$ cat src/rtl/straight_scanner_seq.sv
// rtl/straight_scanner_seq.sv - streaming poker straight detector with sequential window scan
module straight_scanner_seq #(
    parameter int HAND_SIZE   = 5,
    parameter int RUN_LEN     = 5,
    parameter int ACE_HIGH_EN = 1,
    localparam int NUM_WIN    = 15 - RUN_LEN,
    localparam int CNT_W      = $clog2(HAND_SIZE + 1)
) (
    input  logic               clk,
    input  logic               rst_n,
    input  logic               in_valid,
    output logic               in_ready,
    input  logic [3:0]         in_rank,
    input  logic               in_last,
    output logic               out_valid,
    input  logic               out_ready,
    output logic               is_straight,
    output logic [NUM_WIN-1:0] straight_mask,
    output logic [3:0]         top_rank,
    output logic [CNT_W-1:0]   card_count,
    output logic               err_rank
);

    localparam int IDX_W = $clog2(NUM_WIN + 1);
    localparam logic [13:0] RUN_MASK = {{(14 - RUN_LEN){1'b0}}, {RUN_LEN{1'b1}}};
    localparam logic [NUM_WIN-1:0] WIN_ONE = {{(NUM_WIN - 1){1'b0}}, 1'b1};

    typedef enum logic [1:0] {
        S_COLLECT = 2'd0,
        S_SCAN    = 2'd1,
        S_DONE    = 2'd2
    } state_t;

    state_t             state;
    state_t             state_nxt;
    logic [13:0]        pm;
    logic [IDX_W-1:0]   idx;
    logic [CNT_W-1:0]   cnt;
    logic [CNT_W-1:0]   cnt_inc;
    logic [NUM_WIN-1:0] mask_r;
    logic [3:0]         top_r;
    logic               err_r;
    logic               ov_r;

    logic               accept;
    logic               rank_legal;
    logic [13:0]        rank_bits;
    logic               hand_end;
    logic               scan_last;
    logic               pop;
    logic [13:0]        window;
    logic               hit;

    assign accept     = in_valid & in_ready;
    assign rank_legal = (in_rank >= 4'd1) && (in_rank <= 4'd13);
    assign cnt_inc    = cnt + CNT_W'(1);
    assign hand_end   = accept & (in_last | (cnt_inc == CNT_W'(HAND_SIZE)));
    assign scan_last  = (idx == IDX_W'(NUM_WIN - 1));
    assign pop        = ov_r & out_ready;
    assign window     = pm >> idx;
    assign hit        = ((window & RUN_MASK) == RUN_MASK);

    // Ace lands in both the lowest and (optionally) the highest mask slot.
    always_comb begin
        rank_bits = '0;
        if (rank_legal) begin
            rank_bits = 14'd1 << (in_rank - 4'd1);
            if ((ACE_HIGH_EN != 0) && (in_rank == 4'd1)) begin
                rank_bits[13] = 1'b1;
            end
        end
    end

    always_ff @(posedge clk or negedge rst_n) begin
        if (!rst_n) begin
            state <= S_COLLECT;
        end else begin
            state <= state_nxt;
        end
    end

    always_comb begin
        state_nxt = state;
        case (state)
            S_COLLECT: if (hand_end)  state_nxt = S_SCAN;
            S_SCAN:    if (scan_last) state_nxt = S_DONE;
            S_DONE:    if (pop)       state_nxt = S_COLLECT;
            default:                  state_nxt = S_COLLECT;
        endcase
    end

    always_comb begin
        in_ready = (state == S_COLLECT);
    end

    // out_valid rises one cycle into DONE so every result register has settled.
    always_ff @(posedge clk or negedge rst_n) begin
        if (!rst_n) begin
            pm     <= '0;
            idx    <= '0;
            cnt    <= '0;
            mask_r <= '0;
            top_r  <= '0;
            err_r  <= 1'b0;
            ov_r   <= 1'b0;
        end else begin
            case (state)
                S_COLLECT: begin
                    idx <= '0;
                    if (accept) begin
                        cnt <= cnt_inc;
                        if (rank_legal) begin
                            pm <= pm | rank_bits;
                        end else begin
                            err_r <= 1'b1;
                        end
                    end
                end
                S_SCAN: begin
                    idx <= idx + IDX_W'(1);
                    if (hit) begin
                        mask_r <= mask_r | (WIN_ONE << idx);
                        top_r  <= 4'(idx) + 4'(RUN_LEN);
                    end
                end
                S_DONE: begin
                    if (pop) begin
                        pm     <= '0;
                        cnt    <= '0;
                        mask_r <= '0;
                        top_r  <= '0;
                        err_r  <= 1'b0;
                        ov_r   <= 1'b0;
                    end else begin
                        ov_r <= 1'b1;
                    end
                end
                default: begin
                    ov_r <= 1'b0;
                end
            endcase
        end
    end

    assign out_valid     = ov_r;
    assign is_straight   = |mask_r;
    assign straight_mask = mask_r;
    assign top_rank      = top_r;
    assign card_count    = cnt;
    assign err_rank      = err_r;

endmodule

$ cat config.mk
export PLATFORM = ihp-sg13g2
export DESIGN_NAME = straight_scanner_seq
export DESIGN_NICKNAME = d
export VERILOG_FILES = /design/src/rtl/straight_scanner_seq.sv
export SDC_FILE = /design/constraint.sdc
export NUM_CORES = 1
export LEC_CHECK = 0
export BUFFER_PORTS_ARGS = -buffer_cell sg13g2_buf_1
export CAP_MARGIN = 30
export CORE_ASPECT_RATIO = 0.6
export CORE_MARGIN = 17
export CORE_UTILIZATION = 25
export DETAILED_ROUTE_END_ITERATION = 16
export MAX_ROUTING_LAYER = Metal4
export SYNTH_ARGS = -nofsm -noshare
export SYNTH_HDL_FRONTEND = slang
export SYNTH_SLANG_ARGS = --single-unit
$ cat constraint.sdc
create_clock -name clk -period 3.2 [get_ports clk]
set_input_delay 0.16 -clock clk [delete_from_list [all_inputs] [get_ports clk]]
set_output_delay 0.16 -clock clk [all_outputs]
set_load 0.01 [all_outputs]
==> results of run 1 <==
[logic make-up after synthesis]
group | after synthesis | synth area share (%)
buffers and inverters | 24 | 4.56
AND/OR/NAND/NOR | 95 | 23.2
XOR/XNOR | 4 | 1.60
AO/OA/AOI/OAI | 41 | 10.8
multiplexers | 12 | 7.12
flip-flops | 39 | 52.8
[cells in the mapped netlist]
cell / number
nand2b_1: 7
mux2_1: 10
and3_1: 1
nor4_1: 4
nand4_1: 2
xnor2_1: 2
xor2_1: 2
buf_8: 1
a21oi_1: 24
inv_1: 15
and2_1: 12
dfrbpq_1: 39
nor4_2: 2
mux4_1: 2
o21ai_1: 9
nor2b_1: 11
nand2_1: 13
nand3_1: 7
buf_1: 7
a22oi_1: 7
buf_2: 1
nor3_1: 3
nor3_2: 1
nor2_1: 30
nand3b_1: 2
a221oi_1: 1
[per-stage QoR]
step	utilization [%]	power [uW]
6_report	28.8	1720
5_1_grt	28.8	1810
4_1_cts	28.8	1730
3_5_place_dp	27.3	1390
3_3_place_gp	27.3	1380
2_1_floorplan	-	1260
[worst max-delay path by stage]
stage	from	cells past startpoint	slack (ns)	end
6_report	idx[0]$_DFFE_PN0P_	6	1.57	top_rank[0]$_DFFE_PN0P_
3_3_place_gp	idx[1]$_DFFE_PN0P_	5	1.68	top_rank[3]$_DFFE_PN0P_
4_1_cts	idx[0]$_DFFE_PN0P_	6	1.57	top_rank[0]$_DFFE_PN0P_
2_1_floorplan	idx[0]$_DFFE_PN0P_	6	1.98	top_rank[0]$_DFFE_PN0P_
5_1_grt	idx[0]$_DFFE_PN0P_	6	1.44	top_rank[1]$_DFFE_PN0P_
3_5_place_dp	idx[0]$_DFFE_PN0P_	6	1.58	top_rank[0]$_DFFE_PN0P_
[worst max-delay path, cell delays in order (launching register included)]
cell and delay, ns:
dfrbpq_1 0.23, buf_1 0.24, mux4_1 0.22, nand3b_1 0.16, nor4_2 0.36, nor3_2 0.15, mux2_1 0.16
[power by group]
group          internal, uW  switching [uW]
Sequential              863             100
Combinational           198             220
Clock                   207             130
[routing by layer]
metal	GRT usage, %	routed length (um)	vias to the layer above
Metal5	-	0	-
Metal4	0	98	0
Metal3	8.40	3990	24
Metal2	8.41	3040	759
Metal1	-	-	847
[cell type report]
type	count	area [um^2]
clock buffer	9	212
clock inverter	1	5.44
fill	954	10000
inverter	15	81.6
multi-input combinational	152	1540
sequential	39	1910
timing repair buffer	41	298
[registers in the layout, summed over array words and instances (netlist names)]
signal,count
pm,14
straight_mask,10
idx,4
top_rank,4
card_count,3
state,2
err_rank,1
out_valid,1
==> impl_metrics.ini, run 1 <==
[drt]
via_count = 1630
drtPass1Iterations = 4
drc_errors = 0
wire_per_inst_um = 27.7
routed_wl_um = 7130
detail_route.iter0.violations = 44
via_per_inst = 6.34
ant_nets = 0

[setup_path]
r2r_start = idx[0]$_DFFE_PN0P_
reg2reg_depth = 6
crit_path_start_kind = flop
crit_required_ns = 3.26
endpoint_kind = flop
worst-r2r-setup-slack_ns = 1.57
cp_max_fo = 8
critPathKind = reg -> reg
crit_arrival_ns = 1.69
reg2reg_to = top_rank[0]$_DFFE_PN0P_

[run]
maxCapViolCount = 0

[logic_synthesis]
synth_area_mm2 = 0.00362
synth_warnings = 1
synth_nets = 224
syn_avg_cell_area_um2 = 16.8
synth_cell_types = 26
syn_inst = 215
synth_top_area_share_pct = 52.8
netlist.top_cell.by_area = dfrbpq_1
netlist_top_cells_area = dfrbpq_1 53%, nor2_1 6.0%, a21oi_1 6.0%
ys_seq_area_share_pct = 52.8
ys_ff_latch = 39

[global_route]
antenna_found_initial = 0
track_usage_pct = 5.89
grt_pass1_wl_um = 11200
grt-ovfl-total = 0
grt_max_degree = 9
grt_pass1_vias = 1781

[die]
tap_cells = 0
core_area_mm2 = 0.0141
io_pins = 30
die_h_um = 127
dieArea_mm2 = 0.0241
die_x_um = 189
start_util_pct = 25.7
rows = 24

[sta]
slew_headroom_pct = 83.6
drv_fanout = 0
fin_setup_tns_ns = 0
slew_viol_final = 0
fmax_ghz = 0.612
holdWs_ns = 0.180
setup_viol = 0
rsz0062_at_grt = false
timing.final.crit_period_ns = 1.63
clock_skew_ns = 0.00395
period_share_pct = 51.1
setup_ws_ns = 1.57
worst_slew_pin_slew_ns = 0.412
final-hold-violation-count = 0

[placed_design]
gp_congestion = 0.570
hpwl_um = 5610
place_inst = 247
numPortBuffers = 29
dpl_cell_area_mm2 = 0.00383
place_ws_ns = 1.58

[cells_and_area]
final_common_cell = buf_1
area_growth_pct = 11.9
final_cell_mix = 41 x buf_1, 39 x dfrbpq_1, 30 x nor2_1, 24 x a21oi_1, 16 x inv_1
diodes = 0
stdcell_count = 257
fin_area_mm2 = 0.00405
drive_above_1_share_pct = 4.67
final_net_count = 267

[worst_hold_path]
min_path_type = in -> reg
holdPathEnd = state[0]$_DFFE_PN0P_
hp-start = in_last
whs_path_depth = 3

[pwr]
power.density_mw_per_mm2 = 424
cellLeakagePower_uw = 0.642
ir_drop_uv = 2620

[outcome]
status = complete, no violations

[clocking]
ctsRootBufferMaster = buf_8
htree_num_levels = 3
cts.path.max_buffers = 2
cts.clk_slew.worst_paths_ns = 0.03
insertion_delay_ns = 0.17
hold_buffers = 0
cts.sinks = 39
cts_setup_buffers = 0
cts_buffers = 9
cts_tree = built
cts_resized = 0
(Power assumes the default switching activity.)
==> inputs of run 2 (changes only) <==
==> constraint.sdc (replaced) <==
create_clock -name clk -period 1.5 [get_ports clk]
set_input_delay 0.075 -clock clk [delete_from_list [all_inputs] [get_ports clk]]
set_output_delay 0.075 -clock clk [all_outputs]
set_load 0.01 [all_outputs]
==> impl_metrics.ini, run 2 (synthesis results as in run 1) <==
[setup_path]
endpoint_kind = flop
cp_max_fo = 8
reg2reg_depth = 6
crit_chain = buf_2 > mux2_1 > a22oi_1 > nor4_2 > nor3_2 > mux2_1
worst-r2r-setup-slack_ns = 0.10
crit_top_cell = mux2_1
cp_slowest_cell = nor4_2
critPathKind = reg -> reg
r2r_start = idx[0]$_DFFE_PN0P_
crit_path_start_kind = flop
crit_required_ns = 1.55
path_buf_inv = 1
max_stage_delay_ns = 0.29
cp_top_family = simple AND/OR/NAND/NOR gates
crit_arrival_ns = 1.45
reg2reg_to = top_rank[1]$_DFFE_PN0P_

[clocking]
cts.path.max_buffers = 2
cts_resized = 0
ctsRootBufferMaster = buf_8
cts.clk_slew.worst_paths_ns = 0.03
cts_tree = built
cts_buffers = 9
cts_setup_buffers = 0
hold_buffers = 0
htree_num_levels = 3
cts.sinks = 39
insertion_delay_ns = 0.17

[placed_design]
place_inst = 252
dpl_cell_area_mm2 = 0.00387
gp_congestion = 0.570
hpwl_um = 5640
numPortBuffers = 29

[die]
die_x_um = 189
core_area_mm2 = 0.0141
rows = 24
start_util_pct = 25.7
dieArea_mm2 = 0.0241
tap_cells = 0
io_pins = 30
die_h_um = 127

[cells_and_area]
diodes = 0
final_net_count = 272
nFillCells = 955
top_register = pm
area_growth_pct = 13.0
final_cell_mix = 45 x buf_1, 39 x dfrbpq_1, 30 x nor2_1, 24 x a21oi_1, 16 x inv_1
drive_above_1_share_pct = 4.96
register_area_mm2 = 0.00191
stdcell_count = 262
largest_reg_flops = 14
multi_input_area_mm2 = 0.00154
final_common_cell = buf_1
fin_area_mm2 = 0.00409

[run]
maxCapViolCount = 0

[global_route]
antenna_found_initial = 0
grt_max_degree = 9
grt_pass1_vias = 1778
grt_pass1_wl_um = 11200
grt-ovfl-total = 0
track_usage_pct = 5.89

[drt]
routed_wl_um = 7080
wire_per_inst_um = 27.0
via_count = 1622
wl_metal4_um = 68
ant_nets = 0
drc_errors = 0
drtPass1Iterations = 4
via_per_inst = 6.19
dr_wl_metal3_um = 4070
detail_route.iter0.violations = 60
metal2Wirelength_um = 2940

[outcome]
status = complete, no violations

[worst_hold_path]
whs_path_depth = 3
min_path_type = in -> reg
hp-start = in_last
holdPathEnd = state[0]$_DFFE_PN0P_

[sta]
fmax_ghz = 0.716
slew_viol_final = 0
timing.final.crit_period_ns = 1.40
setup_viol = 0
period_share_pct = 93.1
fin_setup_tns_ns = 0
rsz0062_at_grt = false
slew_headroom_pct = 87.9
drv_fanout = 0
clock_skew_ns = 0.00285
final-hold-violation-count = 0
worst_slew_pin_slew_ns = 0.304

[pwr]
ir_drop_uv = 5120
cellLeakagePower_uw = 0.639
power.density_mw_per_mm2 = 900
==> run 2: area by class of cell <==
type | count | share of cell area (%)
flip-flops and latches | 39 | 46.7
multi-input cells | 152 | 37.8
repair buffers | 46 | 8.21
clock buffers | 9 | 5.19
inverters | 15 | 2.00
clock inverters | 1 | 0.133
==> run 2: routing by layer <==
metal / track usage (%) / part of all wire [%] / up-vias
Metal1: - / - / 859
Metal2: 8.16 / 41 / 747
Metal3: 8.59 / 58 / 16
Metal4: 0 / 0.96 / 0
Metal5: - / 0 / -
==> run 2: power by group <==
part	switching [uW]	internal, uW	total (uW)
Combinational	486	436	922
Clock	267	442	709
Sequential	207	1840	2050
Total	960	2720	3680
==> run 2: how the worst max path moves through the flow <==
stage / from / endpoint / slack [ns] / depth (start not counted)
2_1_floorplan: idx[0]$_DFFE_PN0P_ / top_rank[0]$_DFFE_PN0P_ / 0.28 / 6
3_3_place_gp: idx[0]$_DFFE_PN0P_ / top_rank[1]$_DFFE_PN0P_ / 0.18 / 6
3_5_place_dp: idx[0]$_DFFE_PN0P_ / top_rank[1]$_DFFE_PN0P_ / 0.14 / 6
4_1_cts: idx[0]$_DFFE_PN0P_ / top_rank[1]$_DFFE_PN0P_ / 0.12 / 6
5_1_grt: idx[0]$_DFFE_PN0P_ / top_rank[3]$_DFFE_PN0P_ / 0.02 / 6
6_report: idx[0]$_DFFE_PN0P_ / top_rank[1]$_DFFE_PN0P_ / 0.10 / 6
==> run 2: worst register-to-register path: stages (launching register included) <==
cell,delay [ns]
dfrbpq_1,0.28
buf_2,0.18
mux2_1,0.12
a22oi_1,0.08
nor4_2,0.29
nor3_2,0.17
mux2_1,0.16
==> run 2: through the flow <==
step | utilization [%] | hold WS (ns) | power (uW) | worst slack [ns]
after floorplan | - | 0.172 | 2690 | 0.285
after global placement | 27.5 | 0.274 | 2970 | 0.185
after detailed placement | 27.5 | 0.272 | 2990 | 0.143
after CTS | 29.1 | 0.0837 | 3710 | 0.120
after global routing | 29.1 | 0.112 | 3890 | 0.0158
final | 29.1 | 0.0905 | 3680 | 0.104
==> inputs of run 3 (changes only) <==
==> constraint.sdc (replaced) <==
create_clock -name clk -period 1.2 [get_ports clk]
set_input_delay 0.06 -clock clk [delete_from_list [all_inputs] [get_ports clk]]
set_output_delay 0.06 -clock clk [all_outputs]
set_load 0.01 [all_outputs]
==> impl_metrics.ini, run 3 (synthesis results as in run 1) <==
[drt]
via_per_inst = 5.91
ant_nets = 0
wire_per_inst_um = 25.8
drc_errors = 0
drtPass1Iterations = 4
routed_wl_um = 7540
detail_route.iter0.violations = 68
via_count = 1725

[sta]
slew_headroom_pct = 90.3
holdWs_ns = 0.0875
slew_viol_final = 0
setup_viol = 8
period_share_pct = 104
fmax_ghz = 0.804
drv_fanout = 0
final-hold-violation-count = 0
rsz0062_at_grt = true
clock_skew_ns = 0.00421
setup_ws_ns = -0.0432
worst_slew_pin_slew_ns = 0.242
fin_setup_tns_ns = -0.194
timing.final.crit_period_ns = 1.24

[die]
dieArea_mm2 = 0.0241
die_h_um = 127
io_pins = 30
start_util_pct = 25.7
die_x_um = 189
core_area_mm2 = 0.0141
tap_cells = 0
rows = 24

[setup_path]
worst-r2r-setup-slack_ns = -0.04
critPathKind = reg -> reg
crit_path_start_kind = flop
crit_arrival_ns = 1.30
endpoint_kind = flop
crit_required_ns = 1.25
cp_max_fo = 7
reg2reg_depth = 8

[pwr]
power.density_mw_per_mm2 = 1090
pwr-share-comb_pct = 29.0
cellLeakagePower_uw = 0.623
clock_power_share_pct = 18.6
ir_drop_uv = 7230
switching_share_pct = 26.6
p_switching_uw = 1280
report.power.total_uw = 4820
internal_power_uw = 3540
p_seq_share_pct = 52.4

[placed_design]
gp_congestion = 0.597
hpwl_um = 5940
numPortBuffers = 29

[worst_hold_path]
whs_path_depth = 3
min_path_type = in -> reg

[global_route]
track_usage_pct = 6.18
grt_max_degree = 9
antenna_found_initial = 0
grt_pass1_wl_um = 11600
grt-ovfl-total = 0
grt_pass1_vias = 1845

[run]
maxCapViolCount = 0

[clocking]
cts.clk_slew.worst_paths_ns = 0.03
insertion_delay_ns = 0.17
ctsRootBufferMaster = buf_8
cts.path.max_buffers = 2
cts_tree = built
hold_buffers = 0
cts_buffers = 9
cts.sinks = 39
htree_num_levels = 3

[cells_and_area]
final_cell_mix = 67 x buf_1, 35 x dfrbpq_1, 29 x nor2_1, 22 x a21oi_1, 16 x inv_1
nFillCells = 950
largest_reg_flops = 14
final_common_cell = buf_1
area_growth_pct = 21.9
top_register = pm
drive_above_1_share_pct = 11.3
diodes = 0
final_net_count = 302

[outcome]
status = finished with violations
violations = setup timing
-- run 3: final timing paths --
path,start,endpoint
min reg2reg,pm[1]$_DFFE_PN0P_,pm[1]$_DFFE_PN0P_
max in group asynchronous,rst_n,card_count[1]$_DFFE_PN0P_
max reg2reg,idx[0]$_DFFE_PN0P_,top_rank[2]$_DFFE_PN0P_
min in group asynchronous,rst_n,straight_mask[9]$_DFFE_PN0P_
max,idx[0]$_DFFE_PN0P_,top_rank[2]$_DFFE_PN0P_
min,in_last,state[0]$_DFFE_PN0P_
-- run 3: timing repair --
| action | CTS | global route |
|---|---|---|
| resized for setup | 4 | 14 |
| setup endpoints to repair | 8 | 27 |
| setup buffers | 2 | 6 |
| cloned | 0 | 0 |
| pin swaps | 5 | 9 |
-- run 3: layout make-up --
cell class	instances	area [um^2]	share of cell area [%]
clock buffers	9	212	4.81
clock inverters	1	5.44	0.123
inverters	15	81.6	1.85
multi-input cells	152	1580	35.7
flip-flops and latches	39	1920	43.5
repair buffers	76	617	14.0
-- run 3: per-layer routing --
metal   global-route usage [%]  vias up  routed length (um)
Metal5                       -        -                   0
Metal4                       0        0                 115
Metal3                    9.11       27                4190
Metal2                    8.41      778                3230
Metal1                       -      920                   -
-- run 3: through the flow --
stage	instance area, um^2	util, %	cells	worst slack [ns]
after global placement	4040	28.7	275	-0.0316
final	4410	31.4	292	-0.0432
after CTS	4320	30.7	287	-0.00814
after floorplan	3620	-	215	-0.0104
after global routing	4410	31.4	292	-0.0992
after detailed placement	4040	28.7	275	-0.0876
-- run 3: power groups by stage --
stage | clock [uW] | sequential, uW | combinational (uW)
2_1_floorplan | 0 | 2510 | 853
3_3_place_gp | 0 | 2520 | 1300
3_5_place_dp | 0 | 2530 | 1310
4_1_cts | 921 | 2520 | 1360
5_1_grt | 967 | 2570 | 1550
6_report | 898 | 2520 | 1400
-- run 3: worst max-delay path, stage by stage (launching register included) --
cell      delay [ns]
dfrbpq_2        0.20
buf_4           0.10
buf_8           0.08
mux2_1          0.16
a22oi_1         0.15
nor4_2          0.08
nor3_2          0.10
buf_8           0.11
mux2_1          0.15
